<file path="src/rtl/gray_ptr_pkg.sv">
// Shared helpers for the gray-coded pointer link: gray/binary conversion and
// synchroniser limits. The conversion functions work on a fixed maximum width.
// Callers zero-extend narrower pointers and truncate the result. This is
// exact for any pointer width up to PTR_W_MAX.
package gray_ptr_pkg;

    localparam int SYNC_STAGES_MIN = 2;
    localparam int PTR_W_MAX       = 32;

    typedef logic [PTR_W_MAX-1:0] ptr_max_t;

    // Binary to reflected gray code.
    function automatic ptr_max_t bin2gray(input ptr_max_t b);
        return (b >> 1) ^ b;
    endfunction

    // Gray to binary: each binary bit is the XOR of all gray bits at or above it.
    function automatic ptr_max_t gray2bin(input ptr_max_t g);
        ptr_max_t b;
        b = '0;
        for (int i = 0; i < PTR_W_MAX; i++) begin
            b[i] = ^(g >> i);
        end
        return b;
    endfunction

endpackage

</file>
<file path="src/rtl/gray_sync_chain.sv">
// Multi-flop synchroniser for a gray-coded bus crossing into the clk domain.
// The bus is gray-coded, so at most one bit is in flight per source step.
// That makes per-bit synchronisation safe. Stage counts below SYNC_STAGES_MIN
// are raised to the minimum.
module gray_sync_chain
    import gray_ptr_pkg::*;
#(
    parameter int SIZE        = 4,
    parameter int SYNC_STAGES = 2
) (
    input  logic            clk,
    input  logic            rst_n,
    input  logic [SIZE-1:0] d,
    output logic [SIZE-1:0] q
);

    localparam int STAGES = (SYNC_STAGES < SYNC_STAGES_MIN) ? SYNC_STAGES_MIN : SYNC_STAGES;

    (* ASYNC_REG = "TRUE" *) logic [SIZE-1:0] sync_q [STAGES];

    // Shift the asynchronous bus through the synchroniser flops.
    always_ff @(posedge clk) begin
        if (!rst_n) begin
            // NOTE: the chain is reset so the first decoded pointer after reset is a
            // known zero. The chain is a short flop array, not a RAM, so resetting it is cheap.
            for (int i = 0; i < STAGES; i++) begin
                sync_q[i] <= '0;
            end
        end else begin
            // NOTE: non-blocking assignments make every stage sample its
            // predecessor's old value, giving a true shift register.
            sync_q[0] <= d;
            for (int i = 1; i < STAGES; i++) begin
                sync_q[i] <= sync_q[i-1];
            end
        end
    end

    assign q = sync_q[STAGES-1];

endmodule

</file>
<file path="src/rtl/gray_ptr_rx.sv">
// Read side of a gray-coded pointer link for an asynchronous FIFO.
// The remote write pointer is synchronised, decoded and registered.
// The module keeps the local binary/gray read pointer and derives occupancy and empty.
// Optional feature macro: GRAY_PTR_CHECK_EN. When defined, a multi-bit change of
// the synchronised gray pointer between consecutive cycles sets sticky gray_err.
// When not defined, gray_err is tied low.
module gray_ptr_rx
    import gray_ptr_pkg::*;
#(
    parameter int SIZE        = 4,
    parameter int SYNC_STAGES = 2
) (
    input  logic            clk,
    input  logic            rst_n,
    input  logic [SIZE-1:0] gray_in,
    input  logic            inc,
    output logic [SIZE-1:0] rd_bin,
    output logic [SIZE-1:0] rd_gray,
    output logic [SIZE-1:0] wr_bin,
    output logic [SIZE-1:0] count,
    output logic            empty,
    output logic            underflow,
    output logic            gray_err
);

    logic [SIZE-1:0] g_s;
    logic [SIZE-1:0] wr_bin_next;
    logic [SIZE-1:0] rd_bin_inc;
    logic            pop_ok;

    gray_sync_chain #(
        .SIZE        (SIZE),
        .SYNC_STAGES (SYNC_STAGES)
    ) u_sync (
        .clk   (clk),
        .rst_n (rst_n),
        .d     (gray_in),
        .q     (g_s)
    );

    assign wr_bin_next = SIZE'(gray2bin(ptr_max_t'(g_s)));
    assign rd_bin_inc  = rd_bin + SIZE'(1);

    // Occupancy is straight from the pointer registers; modulo wrap handles the wrap bit.
    assign count  = wr_bin - rd_bin;
    assign empty  = (count == '0);
    assign pop_ok = inc && !empty;

    // Register the decoded write pointer one cycle behind the synchroniser output.
    always_ff @(posedge clk) begin
        if (!rst_n) begin
            wr_bin <= '0;
        end else begin
            wr_bin <= wr_bin_next;
        end
    end

    // Advance binary and gray read pointers together on an accepted pop.
    always_ff @(posedge clk) begin
        if (!rst_n) begin
            rd_bin  <= '0;
            rd_gray <= '0;
        end else if (pop_ok) begin
            rd_bin  <= rd_bin_inc;
            rd_gray <= SIZE'(bin2gray(ptr_max_t'(rd_bin_inc)));
        end
    end

    // Flag a pop request made while empty; the flag is held until reset.
    always_ff @(posedge clk) begin
        if (!rst_n) begin
            underflow <= 1'b0;
        end else if (inc && empty) begin
            underflow <= 1'b1;
        end
    end

`ifdef GRAY_PTR_CHECK_EN
    logic [SIZE-1:0] g_s_prev;
    logic [SIZE-1:0] g_s_diff;

    // A legal gray sequence changes one bit per step.
    // diff & (diff-1) is non-zero exactly when two or more bits differ.
    assign g_s_diff = g_s ^ g_s_prev;

    // Track the previous synchronised pointer and latch any multi-bit step.
    always_ff @(posedge clk) begin
        if (!rst_n) begin
            g_s_prev <= '0;
            gray_err <= 1'b0;
        end else begin
            g_s_prev <= g_s;
            if (|(g_s_diff & (g_s_diff - SIZE'(1)))) begin
                gray_err <= 1'b1;
            end
        end
    end
`else
    assign gray_err = 1'b0;
`endif

endmodule
</file>
<file path="config.mk">
export PLATFORM = ihp-sg13g2
export DESIGN_NAME = gray_ptr_rx
export DESIGN_NICKNAME = d
export VERILOG_FILES = /design/src/rtl/gray_ptr_pkg.sv /design/src/rtl/gray_sync_chain.sv /design/src/rtl/gray_ptr_rx.sv
export SDC_FILE = /design/constraint.sdc
export NUM_CORES = 1
export LEC_CHECK = 0
export BUFFER_PORTS_ARGS = -buffer_cell sg13g2_buf_4
export CORE_MARGIN = 22
export CORE_UTILIZATION = 45
export CTS_CLUSTER_DIAMETER = 120
export DETAILED_ROUTE_END_ITERATION = 10
export HOLD_SLACK_MARGIN = 0.15
export PLACE_DENSITY = 0.72
export SYNTH_ARGS = -nofsm -noshare
export SYNTH_HDL_FRONTEND = slang
export SYNTH_SLANG_ARGS = --single-unit
</file>
<file path="constraint.sdc">
create_clock -name clk -period 3.96 [get_ports clk]
set_clock_uncertainty 0.1 [all_clocks]
set_input_delay 0.198 -clock clk [delete_from_list [all_inputs] [get_ports clk]]
set_output_delay 0.198 -clock clk [all_outputs]
set_load 0.01 [all_outputs]
</file>
### After elaboration in Yosys (flattened, before gate mapping)

Memories as Yosys holds them, arrays and structs flattened.
Index checks and enable logic that the tools add are counted.

| cells by class | value |
|---|---|
| add/sub/neg operators | 2 |
| multiplexer cells | 4 |
| bitwise gates (word level) | 3 |
| reductions and logical operators | 8 |

Operators with widths:

| kind | number |
|---|---|
| $reduce_xor A32 Y1 | 4 |
| $mux W4 | 2 |
| $add A4 B1 Y4 const B | 1 |
| $logic_not A4 Y1 | 1 |
| $sub A4 B4 Y4 | 1 |
| $xor A3 B4 Y4 | 1 |
| $logic_and A1 B1 Y1 | 2 |
| $mux W1 | 2 |
| $or A1 B1 Y1 | 2 |
| $logic_not A1 Y1 | 1 |

| storage, ports and cells | value |
|---|---|
| register bits | 13 |
| memory bits (writable) | 8 |
| input bits | 7 |
| output and inout bits | 19 |
| logic and storage cells | 22 |
| memories kept | 1 |

Memory list:

| memory | depth | bits a word | read ports | clocked after Yosys merged registers in | write ports | line | source |
|---|---|---|---|---|---|---|---|
| u_sync.sync_q | 2 | 4 | 2 | 0 | 2 | gray_sync_chain.sv:19 | `(* ASYNC_REG = "TRUE" *) logic [SIZE-1:0] sync_q [STAGES];` |

### Logic depth before layout (Yosys ltp)

Gate-level depths: netlist of run 1.

| depth | value |
|---|---|
| depth after elaboration | 4 |
| gate-level depth with buffers | 7 |
| depth with buffers taken out | 5 |

### By module

From an unflattened synthesis of run 1, not the netlist that was laid out.

| second synthesis, totals | value |
|---|---|
| cell total of the unflattened synthesis | 98 |
| area, all modules | 1,776.3 µm² |

By module, submodules not included:

| module | times used | cells an instance | area each (µm²) | seq. area each (µm²) |
|---|---|---|---|---|
| gray_ptr_rx | 1 | 77 | 1,275.5 | 587.9 |
| gray_sync_chain | 1 | 21 | 500.8 | 391.9 |

### Worst setup path after synthesis of run 1

OpenSTA, ideal clock, no wires.

| timing path | value |
|---|---|
| path kind | reg-to-reg |
| start point | register rd_bin[1] |
| end point | register rd_bin[1] |
| library setup time | 121 ps |
| arrival time | 1,073 ps |
| required time | 3,739 ps |
| slack | 2,666 ps |
| cell stages (with the launch flop) | 8 |
| buffers on the path | 2 |
| clock period less this slack | 1,294 ps |
| cells stage by stage | dfrbpq_1 buf_8 and2_1 a221oi_1 buf_2 xor2_1 nor2_1 or3_1 |

| on the way | value |
|---|---|
| longest elaborated chain between the ends | 4 |
| elaborated cells between the ends (all ways) | 5 |
| classes of those cells | add/sub (2); reduce/logical (3) |

RTL lines:

| element | line | source |
|---|---|---|
| start: declaration | gray_ptr_rx.sv:17 | `output logic [SIZE-1:0] rd_bin,` |
| start signal: assignment | gray_ptr_rx.sv:64 | `rd_bin <= rd_bin_inc;` |
| $sub A4 B4 Y4 | gray_ptr_rx.sv:45 | `assign count = wr_bin - rd_bin;` |
| $logic_not A4 Y1 | gray_ptr_rx.sv:46 | `assign empty = (count == '0);` |
| $logic_not A1 Y1 | gray_ptr_rx.sv:47 | `assign pop_ok = inc && !empty;` |
| $logic_and A1 B1 Y1 | gray_ptr_rx.sv:47 |  |

Parallel ways exist; a longest one is shown, timed or not.
A chain may end at the register's enable or synchronous reset.

### Final worst setup path of run 1

| timing path | value |
|---|---|
| start point | register rd_bin[0] |
| end point | output empty |

| on the way | value |
|---|---|
| longest elaborated chain between the ends | 2 |

RTL lines:

| element | line | source |
|---|---|---|
| $sub A4 B4 Y4 | gray_ptr_rx.sv:45 |  |
| $logic_not A4 Y1 | gray_ptr_rx.sv:46 |  |
| end: declaration | gray_ptr_rx.sv:21 | `output logic empty,` |

Every way passes these cells.

==> flow_summary_export.csv, run 1 <==
group,metric,value,unit
status,status,"finished, final reports clean",
setup_path,cp_top_family,"compound AO/OA/AOI/OAI gates",
timing,fin_tns_setup,0,ps
die,die-area,12390,sq um
placed_design,gp_congestion,0.4938,
clock_tree,insertion_delay,190,ps
clock_tree,htreeDepth,2,
setup_path,crit_start,"rd_bin[0]$_SDFFE_PN0P_",
yosys,synth_seq_cells,20,
route,wire_per_inst,19.40,um
timing,period_share,45.12,%
route,drc_errors,0,
yosys,syn_avg_cell_area,16.45,sq um
power_and_ir_drop,power.total,0.6600,mW
setup_path,crit_slowest_cell,"a221oi_1",
setup_path,path_buf_inv,1,
die,tap-cell-count,0,
finish,final-seq-area,979.8,sq um
finish,layout.cells.non_filler,176,
finish,insertedDiodeCount,0,
yosys,yosys_most_used_dff,"dfrbpq_1",
setup_path,endpoint,"empty",
route,drt-initial-drc-count,33,
die,initial_core_util,47.23,%
timing,rsz0062_at_grt,"no",
placed_design,portBuffers,24,
global_route,antenna_found_initial,0,
die,core-area,4318,sq um
yosys,yosysSeqAreaShare,48.04,%
yosys,post-synth-top-count-cell,"dfrbpq_1",
route,vias,908,
global_route,grt_pass1_vias,922,
setup_path,crit_arrival,1490,ps
setup_path,slowest_delay,430,ps
clock_tree,cts_sinks,20,
finish,layout-drive-gt1-share,17.05,%
route,drt-total-wl,3415,um
setup_path,path_cells,"nor2b_1 -> a221oi_1 -> xnor2_1 -> nor2_1 -> buf_4",
global_route,gr-max-usage-layer,"Metal2",
timing,finalHoldViolCount,0,
placed_design,placed_cell_area,2497,sq um
power_and_ir_drop,peakVddDrop,1579,uV
route,drt-pass1-iter-count,4,
global_route,grt_max_degree,9,
setup_path,crit_path_end_kind,"output port",
setup_path,crit_type,"flop to output port",
placed_design,hpwlAfterDp,2763,um
timing,drv_fanout,0,
finish,syn2layout_area_growth,28.65,%
clock_tree,cts_buffers,5,
clock_tree,clk_pin_slew,60,ps
setup_path,reg2reg_to,"rd_gray[0]$_SDFFE_PN0P_",
global_route,grt_pass1_wl,5544,um
yosys,ys_warn_count,1,
timing,drv_slew,0,
timing,maxSlewHeadroom,81.06,%
finish,stdcell_area,2624,sq um
global_route,metal2_usage,10.78,%
yosys,synth_common_cells,"dfrbpq_1, and2_1, xnor2_1, nand4_1, buf_1",
route,antenna_left,0,
yosys,yosys.area.top_type,"dfrbpq_1",
die,die_x,111.3,um
finish,finalNetCount,185,
global_route,grt_usage,4.167,%
die,ios,26,
timing,tightestPinTransition,474.9,ps
yosys,syn_inst,124,
clock_tree,ctsRootBufferMaster,"buf_2",
clock_tree,cts.path.max_buffers,2,
global_route,metal3_usage,6.449,%
timing,whs,161.2,ps
yosys,yosys.area.top_type_share,48.04,%
timing,setup_viol_count_final,0,
timing,post-route-min-period,1787,ps
finish,multi_input_area,916.3,sq um
global_route,gr-total-overflow,0,
setup_path,cp-start-kind,"flop",
run,cap_viol_max_count,0,
die,rows,17,
power_and_ir_drop,pwr_density_cell,251.6,nW/um^2
global_route,grtUsagemetal4,0,%
yosys,ys_types,29,
route,viasPerCell,5.159,
setup_path,cp_num_cells,5,
min_path,min_path_type,"flop to flop",
power_and_ir_drop,p_leak,121.8,nW
finish,fill_cells,227,
timing,fmax,559.7,MHz
placed_design,dp.cells,166,
setup_path,cp_max_fo,6,
die,die_height,111.3,um
setup_path,crit_required,3660,ps
yosys,syn_area,2039,sq um
setup_path,rrSetupSlack,2350,ps
clock_tree,cts_setup_buffers,0,
clock_tree,cts_tree,"built",
yosys,synth.top_cells.by_area,"dfrbpq_1, xnor2_1, and2_1",
setup_path,reg2reg_from,"rd_bin[0]$_SDFFE_PN0P_",
setup_path,worstRegToRegCells,6,
-- report_power, final --
group | switching, mW | internal, mW
Combinational | 0.136 | 0.130
Clock | 0.0405 | 0.0251
Sequential | 0.0152 | 0.313
Total | 0.192 | 0.468
-- cell families after synthesis --
| family | Yosys count | share of synthesized area (%) |
|---|---|---|
| buffers and inverters | 16 | 6.317 |
| AO/OA/AOI/OAI | 11 | 5.513 |
| other | 2 | 0.7118 |
| XOR/XNOR | 15 | 10.68 |
| flip-flops | 20 | 48.04 |
| AND/OR/NAND/NOR | 60 | 28.74 |
-- metrics by stage --
step                utilization, %  setup WS, ps
finish                       60.76          2173
global route                 60.76          1970
CTS                          60.76          2151
detailed placement           57.82          2368
global placement             57.82          2416
floorplan                        -          2666
-- final cells by class --
class / instances / share of cell area (%)
multi-input combinational: 86 / 34.92
sequential: 20 / 37.34
timing repair buffer: 39 / 19.16
tie: 21 / 5.809
clock buffer: 5 / 1.729
inverter: 5 / 1.037
-- registers in the layout (all words and copies together) (netlist names) --
signal         cells
underflow          1
rd_gray            4
wr_bin             4
u_sync.sync_q      8
rd_bin             3
-- how the worst min path moves through the flow --
stage / cells past startpoint / to / startpoint / slack [ps]
after floorplan: 1 / u_sync.sync_q[0][4]$_SDFF_PN0_ / u_sync.sync_q[0][0]$_SDFF_PN0_ / 150
after global placement: 1 / u_sync.sync_q[0][4]$_SDFF_PN0_ / u_sync.sync_q[0][0]$_SDFF_PN0_ / 150
after detailed placement: 1 / u_sync.sync_q[0][6]$_SDFF_PN0_ / u_sync.sync_q[0][2]$_SDFF_PN0_ / 150
after CTS: 1 / u_sync.sync_q[0][5]$_SDFF_PN0_ / u_sync.sync_q[0][1]$_SDFF_PN0_ / 160
after global routing: 1 / u_sync.sync_q[0][5]$_SDFF_PN0_ / u_sync.sync_q[0][1]$_SDFF_PN0_ / 180
final: 1 / u_sync.sync_q[0][5]$_SDFF_PN0_ / u_sync.sync_q[0][1]$_SDFF_PN0_ / 160
-- placed cells by master (no fill, tap or decap), types with 6 or more instances in the layout --
| master | instances |
|---|---|
| nand3_1 | 6 |
| xnor2_1 | 9 |
| nor2_1 | 6 |
| nand3b_1 | 6 |
| buf_4 | 24 |
| dfrbpq_1 | 20 |
| buf_1 | 10 |
| xor2_1 | 6 |
| nand4_1 | 8 |
| tiehi | 20 |
| and2_1 | 14 |
-- worst reg2reg max path: stages (launching register included) --
cell	delay (ps)
dfrbpq_1	230
nor2b_1	110
a221oi_1	430
xor2_1	230
buf_1	180
nand4_1	160
nand3_1	60
-- routing by layer --
layer,vias up,wire [um]
Metal1,514,-
Metal5,-,0
Metal4,0,34
Metal3,12,1466
Metal2,382,1914
-- what timing repair did --
| action | in CTS | in global routing |
|---|---|---|
| hold endpoints to repair | 5 | 0 |
| hold buffers | 5 | 0 |
| gates resized for setup | 0 | 0 |
Power figures use the tool's default switching activity.
==> inputs of run 2 (changes only) <==
ABC_AREA = 1   (was unset)
PLACE_DENSITY = 0.73   (was 0.72)
clock period = 1.7 ns   (was 3.96 ns; I/O delays follow)
==> run 2 against run 1 <==
Worst hold slack lost 4.4 ps. Sequential cell count is the same. Design area shrank 2.1%. Critical path depth grew 3. Worst setup slack lost 2000 ps.
==> flow_summary_export.csv, run 2 <==
group,metric,value,unit
status,status,"finished, final reports clean",
setup_path,crit_required,1510,ps
yosys,syn_avg_cell_area,15.17,sq um
min_path,min_path_type,"flop to flop",
finish,layout-drive-gt1-share,29.83,%
route,wire_per_inst,17.19,um
timing,maxSlewHeadroom,92.38,%
die,tap-cell-count,0,
die,die_x,108.7,um
yosys,syn_area,1882,sq um
placed_design,gp_congestion,0.5121,
clock_tree,cts_buffers,5,
power_and_ir_drop,pwr_density_cell,477.8,nW/um^2
clock_tree,cts_setup_buffers,0,
finish,fill_cells,193,
setup_path,cp_max_fo,8,
route,drt-total-wl,3111,um
yosys,syn_inst,124,
setup_path,rrSetupSlack,320,ps
placed_design,hpwlAfterDp,2454,um
global_route,grt_pass1_wl,5212,um
finish,largest_register,"u_sync.sync_q",
global_route,antenna_found_initial,0,
clock_tree,insertion_delay,190,ps
clock_tree,clk_pin_slew,60,ps
finish,syn2layout_area_growth,36.45,%
route,drt-pass1-iter-count,4,
yosys,yosys.area.top_type,"dfrbpq_1",
timing,drv_fanout,0,
die,initial_core_util,48.37,%
clock_tree,ctsRootBufferMaster,"buf_2",
route,antenna_left,0,
die,ios,26,
clock_tree,cts_resized,0,
yosys,post-synth-top-count-cell,"nand2_1",
timing,finalHoldViolCount,0,
timing,rsz0062_at_grt,"no",
finish,layout_common_cells,"buf_4, nand2_1, dfrbpq_1, tiehi, inv_1",
setup_path,reg2reg_from,"rd_bin[0]$_SDFFE_PN0P_",
global_route,grt_usage,4.093,%
route,drc_errors,0,
global_route,grt_pass1_vias,838,
timing,fmax,670.5,MHz
yosys,yosys_most_used_dff,"dfrbpq_1",
finish,top_regs,"u_sync.sync_q: 8 flops, rd_gray: 4 flops, wr_bin: 4 flops",
timing,post-route-min-period,1491,ps
global_route,gr-total-overflow,0,
power_and_ir_drop,peakVddDrop,3872,uV
clock_tree,cts_tree,"built",
global_route,grt_max_degree,9,
die,die-area,11810,sq um
finish,final_util,66.00,%
clock_tree,cts_sinks,20,
setup_path,crit_path_end_kind,"output port",
die,rows,16,
finish,final_common_cell,"buf_4",
timing,period_share,87.73,%
die,die_height,108.7,um
yosys,ys_types,21,
setup_path,reg2reg_to,"rd_bin[0]$_SDFFE_PN0P_",
setup_path,crit_arrival,1310,ps
setup_path,worstRegToRegCells,10,
finish,stdcell_area,2567,sq um
timing,setup_viol_count_final,0,
route,vias,781,
yosys,synth_seq_cells,20,
timing,whs,156.8,ps
setup_path,endpoint,"empty",
yosys,synth_common_cells,"nand2_1, dfrbpq_1, inv_1, nor2_2, nand3_1",
setup_path,cp-start-kind,"flop",
placed_design,placed_cell_area,2359,sq um
yosys,yosys.area.top_type_share,52.07,%
clock_tree,cts.path.max_buffers,2,
finish,finalNetCount,190,
run,cap_viol_max_count,0,
setup_path,crit_type,"flop to output port",
die,core-area,3890,sq um
timing,drv_slew,0,
finish,insertedDiodeCount,0,
yosys,yosysSeqAreaShare,52.07,%
timing,tightestPinTransition,191.0,ps
power_and_ir_drop,p_leak,100.7,nW
clock_tree,htreeDepth,2,
setup_path,crit_start,"rd_bin[1]$_SDFFE_PN0P_",
yosys,synth.top_cells.by_area,"dfrbpq_1, nand2_1, nor2_2",
timing,fin_tns_setup,0,ps
placed_design,portBuffers,24,
route,drt-initial-drc-count,35,
route,viasPerCell,4.315,
clock_tree,hold_buffers,10,
finish,largest_reg_flops,8,
yosys,ys_warn_count,1,
==> run 2: cell types whose count changed after synthesis, sizes merged, moves of 6 or more <==
cell,before,now
nand2,5,28
nand4,8,0
inv,5,22
nand3b,6,0
and2,14,0
nor2,6,20
buf,11,5
==> run 2: final cells by class <==
type	count	area (sq um)	share of cell area, %
Inverter	22	134.3	5.230
Multi-Input combinational cell	75	714.9	27.84
Sequential cell	20	979.8	38.16
Clock buffer	5	45.36	1.767
Timing Repair Buffer	38	540.7	21.06
Tie cell	21	152.4	5.936
==> run 2: power by group <==
group / internal, mW / switching (mW)
Clock: 0.0584 / 0.0927
Combinational: 0.181 / 0.168
Sequential: 0.693 / 0.0334
==> run 2: worst min-delay path by stage <==
stage | start | slack [ps] | depth (start not counted) | endpoint
floorplan | gray_in[3] | 60 | 2 | u_sync.sync_q[0][3]$_SDFF_PN0_
global placement | gray_in[3] | 130 | 3 | u_sync.sync_q[0][3]$_SDFF_PN0_
detailed placement | gray_in[3] | 130 | 3 | u_sync.sync_q[0][3]$_SDFF_PN0_
CTS | u_sync.sync_q[0][0]$_SDFF_PN0_ | 160 | 2 | u_sync.sync_q[0][4]$_SDFF_PN0_
global route | u_sync.sync_q[0][0]$_SDFF_PN0_ | 170 | 2 | u_sync.sync_q[0][4]$_SDFF_PN0_
finish | u_sync.sync_q[0][1]$_SDFF_PN0_ | 160 | 2 | u_sync.sync_q[0][5]$_SDFF_PN0_
==> run 2: kinds of logic after synthesis <==
logic type / after synthesis / share of synthesized area [%]
and+or+nand+nor: 62 / 29.12
buffers and inverters: 27 / 9.161
DFF: 20 / 52.07
xor gates and xnor gates: 8 / 6.172
AOI/OAI and AO/OA: 5 / 2.700
other: 2 / 0.7715
==> run 2: layer usage <==
metal   wire length (um)  share of wire (%)  track usage [%]
Metal3              1294                 42            5.998
Metal5                 0                  0                0
Metal2              1813                 58            11.03
Metal4                 3              0.096                0
==> run 2: worst max-delay path, stage by stage (launching register included) <==
cell and delay, ps:
dfrbpq_1 290, nor2_2 90, nand2b_1 120, nor2_1 80
nor2b_1 140, nand2_2 100, buf_1 140, inv_2 50
buf_4 90
==> run 2: stage by stage <==
stage               total power, mW  setup WS, ps  std cells
floorplan                    0.9262         503.7        143
global placement              1.069         398.0        166
detailed placement            1.075         346.2        166
CTS                           1.241         204.1        181
global route                  1.298         47.71        181
finish                        1.227         208.6        181
